===== config.mk =====
export PLATFORM = asap7
export DESIGN_NAME = spi_master_ctrl
export DESIGN_NICKNAME = d
export VERILOG_FILES = /design/src/rtl/spi_master_ctrl.sv
export SDC_FILE = /design/constraint.sdc
export NUM_CORES = 1
export LEC_CHECK = 0
export ABC_AREA = 1
export BUFFER_PORTS_ARGS = -buffer_cell BUFx2_ASAP7_75t_R
export CORE_MARGIN = 1
export CORE_UTILIZATION = 43
export CORNER = BC
export DETAILED_ROUTE_END_ITERATION = 16
export GPL_ROUTABILITY_DRIVEN = 0
export PLACE_DENSITY = 0.75
export SYNTH_ARGS = -nofsm -noshare
export SYNTH_HDL_FRONTEND = slang
export SYNTH_SLANG_ARGS = --single-unit

===== constraint.sdc =====
# times in ps, capacitances in fF
create_clock -name clk -period 180 [get_ports clk]
set_clock_uncertainty 10 [all_clocks]
set_input_delay 36 -clock clk [delete_from_list [all_inputs] [get_ports clk]]
set_output_delay 36 -clock clk [all_outputs]
set_load 2 [all_outputs]

===== src/rtl/spi_master_ctrl.sv =====
// SPI mode-0 master: one 16-bit frame {rw, addr[6:0], data[7:0]} per start pulse,
// sclk derived from clk by CLK_DIV, read byte captured from miso on sclk rising edges.
module spi_master_ctrl #(
  parameter int CLK_DIV      = 4,
  parameter bit RD_LSB_FIRST = 1'b1
) (
  input  logic       clk,
  input  logic       rst_n,
  input  logic       start,
  input  logic       rw,
  input  logic [6:0] addr,
  input  logic [7:0] wdata,
  output logic       busy,
  output logic       done,
  output logic [7:0] rdata,
  output logic       sclk,
  output logic       cs_n,
  output logic       mosi,
  input  logic       miso
);

  localparam int DW = $clog2(CLK_DIV + 1);
  localparam logic [DW-1:0] DIV_LAST = DW'(CLK_DIV - 1);

  localparam logic [1:0] S_IDLE  = 2'd0;
  localparam logic [1:0] S_SETUP = 2'd1;
  localparam logic [1:0] S_HI    = 2'd2;
  localparam logic [1:0] S_LO    = 2'd3;

  logic [1:0]    r_state;
  logic [DW-1:0] r_div_cnt;
  logic [3:0]    r_bit_cnt;
  logic          r_last;
  logic          r_sclk;
  logic          r_cs_n;
  logic          r_mosi;
  logic          r_busy;
  logic          r_done;
  logic [7:0]    r_rdata;
  logic [7:0]    r_rd_sh;
  logic [14:0]   r_tx;
  logic          r_rw;

  logic [15:0]   w_frame;
  logic          w_div_end;
  logic          w_accept;
  logic          w_adv_bit;
  logic          w_sample;

  assign w_frame   = {rw, addr, rw ? wdata : 8'h00};
  assign w_div_end = (r_div_cnt == DIV_LAST);
  assign w_accept  = (r_state == S_IDLE) && start;
  assign w_adv_bit = (r_state == S_HI) && w_div_end && (r_bit_cnt != 4'd15);
  // Data bits sit in bit slots 8..15; miso is taken on the first cycle of each high phase.
  assign w_sample  = (r_state == S_HI) && (r_div_cnt == '0) && !r_rw && r_bit_cnt[3];

  always_ff @(posedge clk or negedge rst_n) begin
    if (!rst_n) begin
      r_state   <= S_IDLE;
      r_div_cnt <= '0;
      r_bit_cnt <= 4'd0;
      r_last    <= 1'b0;
      r_sclk    <= 1'b0;
      r_cs_n    <= 1'b1;
      r_mosi    <= 1'b0;
      r_busy    <= 1'b0;
      r_done    <= 1'b0;
      r_rdata   <= 8'h00;
    end else begin
      r_done <= 1'b0;
      case (r_state)
        S_IDLE: begin
          if (start) begin
            r_state   <= S_SETUP;
            r_cs_n    <= 1'b0;
            r_busy    <= 1'b1;
            r_mosi    <= w_frame[15];
            r_div_cnt <= '0;
            r_bit_cnt <= 4'd0;
            r_last    <= 1'b0;
          end
        end
        S_SETUP: begin
          if (w_div_end) begin
            r_div_cnt <= '0;
            r_state   <= S_HI;
            r_sclk    <= 1'b1;
          end else begin
            r_div_cnt <= r_div_cnt + 1'b1;
          end
        end
        S_HI: begin
          if (w_div_end) begin
            r_div_cnt <= '0;
            r_state   <= S_LO;
            r_sclk    <= 1'b0;
            if (r_bit_cnt != 4'd15) begin
              r_mosi    <= r_tx[14];
              r_bit_cnt <= r_bit_cnt + 4'd1;
            end else begin
              r_mosi <= 1'b0;
              r_last <= 1'b1;
            end
          end else begin
            r_div_cnt <= r_div_cnt + 1'b1;
          end
        end
        S_LO: begin
          if (w_div_end) begin
            r_div_cnt <= '0;
            if (r_last) begin
              r_state <= S_IDLE;
              r_cs_n  <= 1'b1;
              r_busy  <= 1'b0;
              r_done  <= 1'b1;
              if (!r_rw) r_rdata <= r_rd_sh;
            end else begin
              r_state <= S_HI;
              r_sclk  <= 1'b1;
            end
          end else begin
            r_div_cnt <= r_div_cnt + 1'b1;
          end
        end
        default: r_state <= S_IDLE;
      endcase
    end
  end

  // Frame payload and read shifter carry no reset: both are fully loaded before use.
  always_ff @(posedge clk) begin
    if (w_accept) begin
      r_tx <= w_frame[14:0];
      r_rw <= rw;
    end else if (w_adv_bit) begin
      r_tx <= {r_tx[13:0], 1'b0};
    end
    if (w_sample) begin
      r_rd_sh <= RD_LSB_FIRST ? {miso, r_rd_sh[7:1]} : {r_rd_sh[6:0], miso};
    end
  end

  assign busy  = r_busy;
  assign done  = r_done;
  assign rdata = r_rdata;
  assign sclk  = r_sclk;
  assign cs_n  = r_cs_n;
  assign mosi  = r_mosi;

endmodule


; ---- Yosys cells after proc, flatten, opt, wreduce, memory -nomap -nowiden
; Cells that the tools add are included.
[totals]
output_inout_bits = 13
regBits = 47
word_cells = 89
inputBits = 20
[classes]
bitwise = 1
eq_ne = 13
n_addsub = 2
reduce_logical = 21
muxes = 39
[ops]
columns = op, count
row1 = $mux 15, 2
row2 = $reduce_and 4->1, 5
row3 = $mux 1, 18
row4 = $ne 2x2->1 const B, 7
row5 = $mux 4, 3
row6 = $mux 2, 5
row7 = $mux 8, 1
row8 = $pmux 1 s2, 4
row9 = $pmux 2 s4, 1
row10 = $pmux 4 s2, 1
row11 = $logic_and 1x1->1, 6
row12 = $mux 3, 2
row13 = $pmux 3 s2, 1
row14 = $reduce_bool 2->1, 3
row15 = $reduce_and 5->1, 1
row16 = $add 4x1->4 const B, 1
row17 = $eq 2x2->1 const B, 2
row18 = $ne 4x4->1 const B, 1
row19 = $add 3x1->3 const B, 1
row20 = $eq 3x2->1 const B, 1
row21 = $logic_not 3->1, 1
row22 = $pmux 1 s3, 1
row23 = $reduce_and 3->1, 1
row24 = $reduce_bool 3->1, 1
row25 = 6 further kinds, 6

; ---- Logic depth before layout (Yosys ltp)
; Gate-level depths: netlist of run 1.
[logic_depth]
ltp_word = 5
depth_mapped = 9
ltp_nobuf = 7

; ---- Worst setup path after synthesis of run 1
; Ideal clock, no wire load.
[synth_timing]
kind = register to register
start = register r_div_cnt[0]
end = register r_tx[10]
t_arrival_ps = 172.4
path_buffers = 1
setup_ps = 15.4
stages_incl_launch_ff = 8
period_less_slack_ps = 197.8
path_slack_ps = -17.8
cell_sequence = DFFASRHQNx1 NOR2x1 NAND2x2 OAI21x1 INVx3 BUFx6f OAI21x1 NAND2x2
[synth_between]
elab_chain_cells = 4
[synth_lines]
columns = element, line_no
row1 = start: declaration, 31  ; logic [DW-1:0] r_div_cnt;
row2 = start signal: assignment, 89  ; r_div_cnt <= r_div_cnt + 1'b1;
row3 = start signal: assignment, 105  ; r_div_cnt <= r_div_cnt + 1'b1;
row4 = start signal: assignment, 122  ; r_div_cnt <= r_div_cnt + 1'b1;
row5 = $eq 3x2->1, 51  ; assign w_div_end = (r_div_cnt == DIV_LAST);
row6 = $logic_and 1x1->1 (2 in series), 53  ; assign w_adv_bit = (r_state == S_HI) && w_div_end && (r_bit_cnt != 4'd15);
row7 = $reduce_bool 2->1 (no line), --
row8 = end signal: assignment, 133  ; r_tx <= w_frame[14:0];
row9 = end signal: assignment, 136  ; r_tx <= {r_tx[13:0], 1'b0};
row10 = end: declaration, 41  ; logic [14:0] r_tx;
; No other way between the ends.
; A chain may end at the register's enable or synchronous reset.

; ---- Worst setup path in the final report of run 1
[layout_timing]
start = register r_div_cnt[1]
end = register r_mosi, in the netlist mosi
[layout_between]
elab_chain_cells = 3
[layout_lines]
columns = element, line_no
row1 = $eq 3x2->1, 51
row2 = $ne 2x2->1 (no line), --
row3 = $reduce_and 3->1 (no line), --
row4 = end signal: assignment, 77  ; r_mosi <= w_frame[15];
row5 = end signal: assignment, 98  ; r_mosi <= r_tx[14];
row6 = end: declaration, 36  ; logic r_mosi;
; No other way between the ends.

==> flow_summary.toml, run 1 <==
[clock_network]
clkSlewWorstSetupHoldPaths_ps = 35
cts_buffer_depth = 2
cts_buffers = 5
root_buffer = "BUFx2"
cts.sinks = 47
cts_htree_levels = 2
cts_tree = "done"
clock_latency_ps = 43

[finish]
utilization_pct = 55.1
drive_above_1_share_pct = 28.1
syn_to_final_growth_pct = 23.7
stdcell_count = 469
layout.nets = 418
diodes = 0

[grt]
grt_pass1_vias = 2656
grt_max_degree = 19
overflow = 0
grt_pass1_wl_mm = 1.14
grt_usage_pct = 6.32

[worst_setup_path]
startpoint_type = "register"
cp-end-kind = "register"
r2r_start = "r_div_cnt[1]$_DFFE_PN0P_"
crit_type = "register to register"
reg2reg_slack_ps = -0.8
cp.arrival_ps = 200
critPathRequiredTime_ps = 200
rr_worst_depth = 6
r2r_end = "mosi$_DFFE_PN0P_"
worstPathMaxFanout = 7

[logic_synthesis]
synth.top_cell.area_share_pct = 21.4
async_flop_share_pct = 48.9
netlist_area_um2 = 40.7
synth_most_common_cell = "NAND2x1"
yosysTopAreaCell = "DFFASRHQNx1"
syn_avg_cell_area_um2 = 0.132
ys_types = 27
yosysWarnings = 1
yosysSeqAreaShare_pct = 38.6
ys.flop_type = "DFFHQNx1"
netlist_top_cells_count = "NAND2x1, INVx1, OAI21x1, DFFHQNx1, DFFASRHQNx1"
synth.area.top_cells = "DFFASRHQNx1, DFFHQNx1, OAI21x1"
synthCells = 308
synth-seq-cells = 47

[die]
start_util_pct = 44.5
fp.dieArea_um2 = 137
die_y_um = 11.7
core-area_um2 = 91.3
rows = 35
fp.dieW_um = 11.7
ioPinCount = 33

[power_and_ir_drop]
total_power_mw = 1.70
peakVddDrop_mv = 9.75
leakage_nw = 29.8
p_per_area_nw_per_um2 = 33900

[worst_hold_path]
hold_start = "miso"
whs_endpoint = "r_rd_sh[7]$_DFFE_PP_"
hold_path_class = "input port to register"
hold_depth = 3

[sta]
final_hold_viol_count = 0
tightest_slew_ps = 52.7
max_freq_mhz = 5530
fin_crit_sh_pct = 100
rsz0062_at_grt = "yes"
slew_headroom_pct = 83.5
fin_ws_ps = -0.771
drv_slew = 0
fin_crit_ps = 181
timing.hold.ws_ps = 3.58
setup_viol = 4

[route]
drt_iter0_markers = 70
drc = 0
first_pass_iters = 5
drtAntennaViolNets = 0
vias_per_cell = 5.81
wl_per_cell_um = 1.43
vias = 2725
finalWirelength_um = 670

[placement]
place_ws_ps = 1.73
dp_hpwl_um = 515
place_inst = 450
portBuffers = 32

[run_status]
violations = "setup timing"
status = "complete, but fails checks"

[flow_run]
max_cap_violations = 0
[worst max-delay path, cell delays in order (launching register included)]
cell and delay (ps):
DFFASRHQNx1 50, NOR2x1 17, NAND2x2 21, OAI21x1 17, BUFx3 24, AND2x2 19, AOI21x1 8
[registers in the layout, indices dropped and copies added, names as in the netlist]
register	flops
r_bit_cnt	4
r_last	1
r_rw	1
r_rd_sh	8
busy	1
done	1
r_state	2
rdata	8
sclk	1
r_div_cnt	3
r_tx	15
cs_n	1
mosi	1
[power by group]
group          leakage (nW)  internal, mW  switching (mW)
sequential             6.11         0.487          0.0494
clock                 0.772         0.119           0.142
combinational          22.9         0.360           0.547
[final cells by class]
class / count / area (um^2)
clock inverter: 2 / 0.146
timing repair buffer: 76 / 6.90
sequential: 47 / 15.7
fill: 485 / 41.0
multi-input combinational: 190 / 21.1
inverter: 55 / 2.55
tie: 23 / 1.01
clock buffer: 6 / 0.802
tap: 70 / 2.04
[metal layers]
metal / wire [um] / global-route usage, %
M2: 256 / 13.6
M3: 340 / 13.3
M4: 48 / 1.82
M5: 24 / 1.95
M6: 0 / 0
M7: 0 / 0
[how the worst max path moves through the flow]
stage / startpoint / end / slack [ps] / cells past startpoint
2_1_floorplan: r_div_cnt[0]$_DFFE_PN0P_ / r_tx[7]$_DFFE_PP_ / -15 / 7
3_3_place_gp: r_state[1]$_DFFE_PN0P_ / r_tx[13]$_DFFE_PP_ / 4 / 7
3_5_place_dp: r_div_cnt[1]$_DFFE_PN0P_ / mosi$_DFFE_PN0P_ / 2 / 6
4_1_cts: r_state[0]$_DFFE_PN0P_ / mosi$_DFFE_PN0P_ / -2 / 7
5_1_grt: r_state[0]$_DFFE_PN0P_ / mosi$_DFFE_PN0P_ / -5 / 6
6_report: r_div_cnt[1]$_DFFE_PN0P_ / mosi$_DFFE_PN0P_ / -0.8 / 6
[per-stage QoR]
stage / area, um^2 / TNS (ps)
global placement: 48.3 / 0
CTS: 49.7 / -2.22
global route: 50.3 / -44.1
finish: 50.3 / -1.65
floorplan: 41.8 / -162
detailed placement: 48.3 / 0
[repair_timing]
item / in CTS / in global routing
setup endpoints to repair: 11 / 30
pin swaps: 0 / 2
setup buffers: 1 / 5
resized for setup: 1 / 4
hold buffers: 5 / 0
endpoints found under the hold margin: 13 / 0
[placed cells by master (no fill, tap or decap), types with 2 or more instances in the layout]
cell / synthesis / routed
DFFASRHQNx1: 23 / 23
AOI21x1: 6 / 6
NAND3x1: 17 / 17
OA21x2: 2 / 2
DFFHQNx1: 24 / 24
NOR2x1: 12 / 11
NAND2x1: 59 / 59
BUFx3: 3 / 25
NAND3x2: 2 / 2
AND3x1: 5 / 5
INVx3: 2 / 4
AND2x2: 3 / 2
OAI21x1: 52 / 52
OR4x1: 2 / 2
NAND2x2: 10 / 10
INVx2: 0 / 3
BUFx6f: 3 / 13
BUFx2: 8 / 42
AO21x1: 13 / 13
NOR2x2: 2 / 3
INVx1: 52 / 49
TIEHIx1: 1 / 23
[kinds of logic after synthesis]
group	after synthesis	synth area share, %
flip-flops	47	38.6
AND/OR/NAND/NOR	117	31.7
AO/OA/AOI/OAI	73	19.9
other	1	0.108
buffers and inverters	70	9.61
(Power assumes the default switching activity.)
==> run 2, diff against run 1 <==
Settings changed: ABC_AREA 1 to not set, PLACE_DENSITY 0.75 to 0.76.
==> flow_summary.toml, run 2 <==
[grt]
overflow = 0
grt_pass1_wl_mm = 1.01
grt_usage_pct = 6.26
grt_pass1_vias = 2285
grt_max_degree = 24

[placement]
portBuffers = 32
place_inst = 370
place_ws_ps = -10.4
placed_cell_area_um2 = 40.4
dp_hpwl_um = 437

[sta]
fin_crit_ps = 186
tightest_slew_ps = 76.1
max_freq_mhz = 5380
drv_slew = 0
fin_ws_ps = -5.83
tns_ps = -59.3
rsz0062_at_grt = "yes"
timing.hold.ws_ps = 4.55
fin_crit_sh_pct = 103
final_hold_viol_count = 0
slew_headroom_pct = 76.2
setup_viol = 16

[route]
drt_iter0_markers = 80
first_pass_iters = 4
drc = 0
finalWirelength_um = 626
vias_per_cell = 6.32
wl_m4_um = 57
vias = 2491
dr_wl_m3_um = 307
drtAntennaViolNets = 0
wl_per_cell_um = 1.59
m2_length_um = 249

[finish]
utilization_pct = 56.2
design_area_um2 = 43.3
regMostFlops = "r_tx"
syn_to_final_growth_pct = 25.7
diodes = 0
n_fill_cell = 375
largest_register_ff_count = 15
mostFrequentLayoutCells = "BUFx2, INVx1, AOI21x1"
layout.nets = 349
drive_above_1_share_pct = 37.9
layout_commonest_cell = "BUFx2"
stdcell_count = 394

[worst_setup_path]
reg2reg_slack_ps = -6
cp.arrival_ps = 209
critPathRequiredTime_ps = 203
crit_type = "register to register"
cp_cell_sequence = "OR4x1, OR3x2, OA211x2, AOI21x1"
slowest_delay_ps = 52
critPathBufInv = 0
slowest_stage = "DFFASRHQNx1"
startpoint_type = "register"
r2r_end = "r_tx[12]$_DFFE_PP_"
rr_worst_depth = 4
r2r_start = "r_bit_cnt[2]$_DFFE_PN0P_"
cp-end-kind = "register"
cp_top_family = "simple AND/OR/NAND/NOR gates"
worstPathMaxFanout = 8

[power_and_ir_drop]
p_per_area_nw_per_um2 = 37800
seq_power_share_pct = 37.4
sw_frac_of_total_pct = 38.0
clockPowerShare_pct = 13.4
combPwrFrac_pct = 49.2
peakVddDrop_mv = 8.33
p_switching_mw = 0.622
total_power_mw = 1.64
leakage_nw = 25.5
p_int_mw = 1.02

[clock_network]
cts_tree = "done"
clkSlewWorstSetupHoldPaths_ps = 34
root_buffer = "BUFx2"
cts_htree_levels = 2
clock_latency_ps = 42
cts.sinks = 47
cts_buffers = 5
cts_buffer_depth = 2

[logic_synthesis]
ys_types = 31
synth-seq-cells = 47
async_flop_share_pct = 48.9
yosysWarnings = 1
netlist_top_cells_count = "INVx1, AOI21x1, DFFHQNx1, DFFASRHQNx1, OA211x2"
synthCells = 249
syn_avg_cell_area_um2 = 0.138
synth.top_cell.area_share_pct = 25.3
yosysTopAreaCell = "DFFASRHQNx1"
synth.area.top_cells = "DFFASRHQNx1, DFFHQNx1, AOI21x1"
synth_most_common_cell = "INVx1"
ys.flop_type = "DFFHQNx1"
netlist_area_um2 = 34.4
yosysSeqAreaShare_pct = 45.6

[die]
fp.dieW_um = 10.9
ioPinCount = 33
fp.dieArea_um2 = 120
core-area_um2 = 77.0
rows = 32
die_y_um = 10.9
start_util_pct = 44.7

[worst_hold_path]
whs_endpoint = "r_rd_sh[7]$_DFFE_PP_"
hold_depth = 3
hold_start = "miso"
hold_path_class = "input port to register"

[run_status]
status = "complete, but fails checks"
violations = "setup timing"

[flow_run]
max_cap_violations = 0
## run 2: changes by cell type in the layout (fill, tap and decap cells not counted), moves of 8 or more
cell and change:
NAND3x1 -17, INVx1 -11, OAI21x1 -50, OA21x2 +10, NAND2x1 -47, NAND2x2 -10, AND5x1 +8, AOI21x1 +30
OA211x2 +17
## run 2: final cells by class
| class | count | area, um^2 | share of cell area [%] |
|---|---|---|---|
| Multi-Input combinational cell | 143 | 15.7 | 36.4 |
| Sequential cell | 47 | 15.7 | 36.3 |
| Timing Repair Buffer | 69 | 6.31 | 14.6 |
| Inverter | 40 | 1.87 | 4.31 |
| Tap cell | 64 | 1.87 | 4.31 |
| Tie cell | 23 | 1.01 | 2.32 |
| Clock buffer | 6 | 0.598 | 1.38 |
| Clock inverter | 2 | 0.175 | 0.404 |
## run 2: power by group through the flow
stage / Combinational [mW] / Sequential [mW] / Clock [mW]
after CTS: 0.757 / 0.609 / 0.222
after floorplan: 0.556 / 0.626 / 0
after global routing: 0.844 / 0.619 / 0.230
final: 0.806 / 0.613 / 0.219
after detailed placement: 0.713 / 0.623 / 0
after global placement: 0.704 / 0.624 / 0
## run 2: how the worst max path moves through the flow
stage | start | end | slack, ps | depth (start not counted)
3_5_place_dp | r_bit_cnt[0]$_DFFE_PN0P_ | r_tx[2]$_DFFE_PP_ | -10 | 4
6_report | r_bit_cnt[2]$_DFFE_PN0P_ | r_tx[12]$_DFFE_PP_ | -6 | 4
3_3_place_gp | r_bit_cnt[0]$_DFFE_PN0P_ | r_tx[1]$_DFFE_PP_ | -7 | 4
2_1_floorplan | r_div_cnt[1]$_DFFE_PN0P_ | r_tx[10]$_DFFE_PP_ | -8 | 6
5_1_grt | r_bit_cnt[2]$_DFFE_PN0P_ | r_tx[8]$_DFFE_PP_ | -10 | 4
4_1_cts | r_state[1]$_DFFE_PN0P_ | r_bit_cnt[2]$_DFFE_PN0P_ | -6 | 6
## run 2: tightest hold or removal path: stages
cell and delay (ps):
BUFx2 11, AND3x1 11, AO21x1 12
## run 2: timing repair
item,in CTS,in global routing
pin swaps,4,12
setup endpoints to repair,18,28
setup buffers,5,2
gates cloned,3,3
hold buffers,2,1
gates resized for setup,5,16
hold endpoints to repair,23,1
## run 2: per-layer routing
metal | track usage [%] | vias up | part of all wire [%]
M7 | 0 | - | 0
M6 | 0 | 0 | 0
M5 | 1.62 | 0 | 1.9
M4 | 2.29 | 13 | 9.1
M3 | 12.6 | 131 | 49
M2 | 14.0 | 1347 | 40
M1 | - | 1000 | -
## run 2: cell families (layout without fill, tap and decap cells)
logic type / Yosys count / in the layout / share of synthesized area, %
buf+inv: 60 / 117 / 10.5
flops: 47 / 47 / 45.6
simple gates: 61 / 63 / 17.8
compound gates: 80 / 80 / 26.0
other cells: 1 / 23 / 0.127
==> run 3, diff against run 2 <==
Settings changed: TNS_END_PERCENT set to 1.
==> flow_summary.toml, run 3 (synthesis gave the netlist of run 2 again) <==
[sta]
final_hold_viol_count = 3
tns_ps = -52.9
fin_ws_ps = -6.49
rsz0062_at_grt = "yes"
fin_crit_sh_pct = 104
fin_crit_ps = 186
slew_headroom_pct = 75.3
tightest_slew_ps = 78.9
setup_viol = 12
timing.hold.ws_ps = -0.591
drv_slew = 0
max_freq_mhz = 5360

[clock_network]
clkSlewWorstSetupHoldPaths_ps = 34
cts_tree = "done"
cts.sinks = 47
cts_buffer_depth = 2
clock_latency_ps = 42
root_buffer = "BUFx2"
cts_buffers = 5
cts_htree_levels = 2

[finish]
utilization_pct = 56.4
layout_commonest_cell = "BUFx2"
n_fill_cell = 374
stdcell_count = 387
design_area_um2 = 43.4
diodes = 0
syn_to_final_growth_pct = 26.0
mostFrequentLayoutCells = "BUFx2, INVx1, AOI21x1"
drive_above_1_share_pct = 38.4
multi_input_area_um2 = 16.5
largest_register_ff_count = 15
regMostFlops = "r_tx"
layout.nets = 342
seq_area_um2 = 15.7

[worst_setup_path]
critPathRequiredTime_ps = 203
slowest_delay_ps = 52
cp.arrival_ps = 209
slowest_stage = "DFFASRHQNx1"
cp-end-kind = "register"
critPathBufInv = 0
worstPathMaxFanout = 8
crit_type = "register to register"
startpoint_type = "register"
cp_top_family = "simple AND/OR/NAND/NOR gates"
cp_cell_sequence = "OR4x1, OR3x2, OA211x2, AOI21x1"

[power_and_ir_drop]
total_power_mw = 1.61
peakVddDrop_mv = 8.47
leakage_nw = 24.9
p_per_area_nw_per_um2 = 37100

[die]
start_util_pct = 44.7
core-area_um2 = 77.0
fp.dieArea_um2 = 120
rows = 32
die_y_um = 10.9
ioPinCount = 33
fp.dieW_um = 10.9

[run_status]
violations = "hold timing, setup timing"
status = "complete, but fails checks"

[route]
vias = 2444
first_pass_iters = 4
vias_per_cell = 6.32
wl_per_cell_um = 1.58
drc = 0
finalWirelength_um = 613
drt_iter0_markers = 52
drtAntennaViolNets = 0

[placement]
placed_cell_area_um2 = 40.4
portBuffers = 32
place_inst = 370
dp_hpwl_um = 437
place_ws_ps = -10.4

[grt]
grt_pass1_vias = 2309
grt_pass1_wl_mm = 1.02
overflow = 0
grt_max_degree = 24
grt_usage_pct = 6.32

[flow_run]
max_cap_violations = 0

[worst_hold_path]
hold_path_class = "input port to async pin"
[run 3: timing repair]
item	in CTS	in global routing
gates resized for setup	8	10
setup buffers	3	2
endpoints found under the setup margin	18	28
pin swaps	7	12
hold buffers	2	0
hold endpoints to repair	23	0
gates cloned	2	0
[run 3: cell type report]
| class | count | area share, % |
|---|---|---|
| clock buffers | 6 | 1.38 |
| clock inverters | 2 | 0.403 |
| inverters | 40 | 4.20 |
| multi-input cells | 142 | 38.1 |
| flip-flops and latches | 47 | 36.2 |
| well taps | 64 | 4.30 |
| tie cells | 23 | 2.32 |
| repair buffers | 63 | 13.0 |
[run 3: worst register-to-register path, delay by kind of cell (launching register included)]
kind	cells	stage delay, ps
and+or+nand+nor	2	72
DFF	1	52
AOI/OAI and AO/OA	2	43
[run 3: routing by layer]
metal | track usage, % | part of all wire, % | vias up | wire length, um
M1 | - | - | 983 | -
M2 | 14.1 | 38 | 1328 | 231
M3 | 12.8 | 51 | 121 | 313
M4 | 2.29 | 9.3 | 12 | 57
M5 | 1.62 | 2.0 | 0 | 12
M6 | 0 | 0 | 0 | 0
M7 | 0 | 0 | - | 0
[run 3: report_power, final]
part / internal (mW) / switching [mW]
registers: 0.533 / 0.0760
clock network: 0.0838 / 0.135
logic: 0.375 / 0.405
total: 0.992 / 0.616
[run 3: path summary, 6_finish.rpt]
check | slack (ps) | cells after the start | endpoint | startpoint
min reg2reg | 27 | 1 | r_tx[10]$_DFFE_PP_ | r_tx[10]$_DFFE_PP_
max reg2reg | -6 | 4 | r_tx[11]$_DFFE_PP_ | r_bit_cnt[2]$_DFFE_PN0P_
max | -6 | 4 | r_tx[11]$_DFFE_PP_ | r_bit_cnt[2]$_DFFE_PN0P_
min | -0.6 | 2 | rdata[2]$_DFFE_PN0P_ | rst_n
min in group clk | 5 | 3 | r_rd_sh[7]$_DFFE_PP_ | miso
max in group asynchronous | 120 | 2 | cs_n$_DFFE_PN1P_ | rst_n
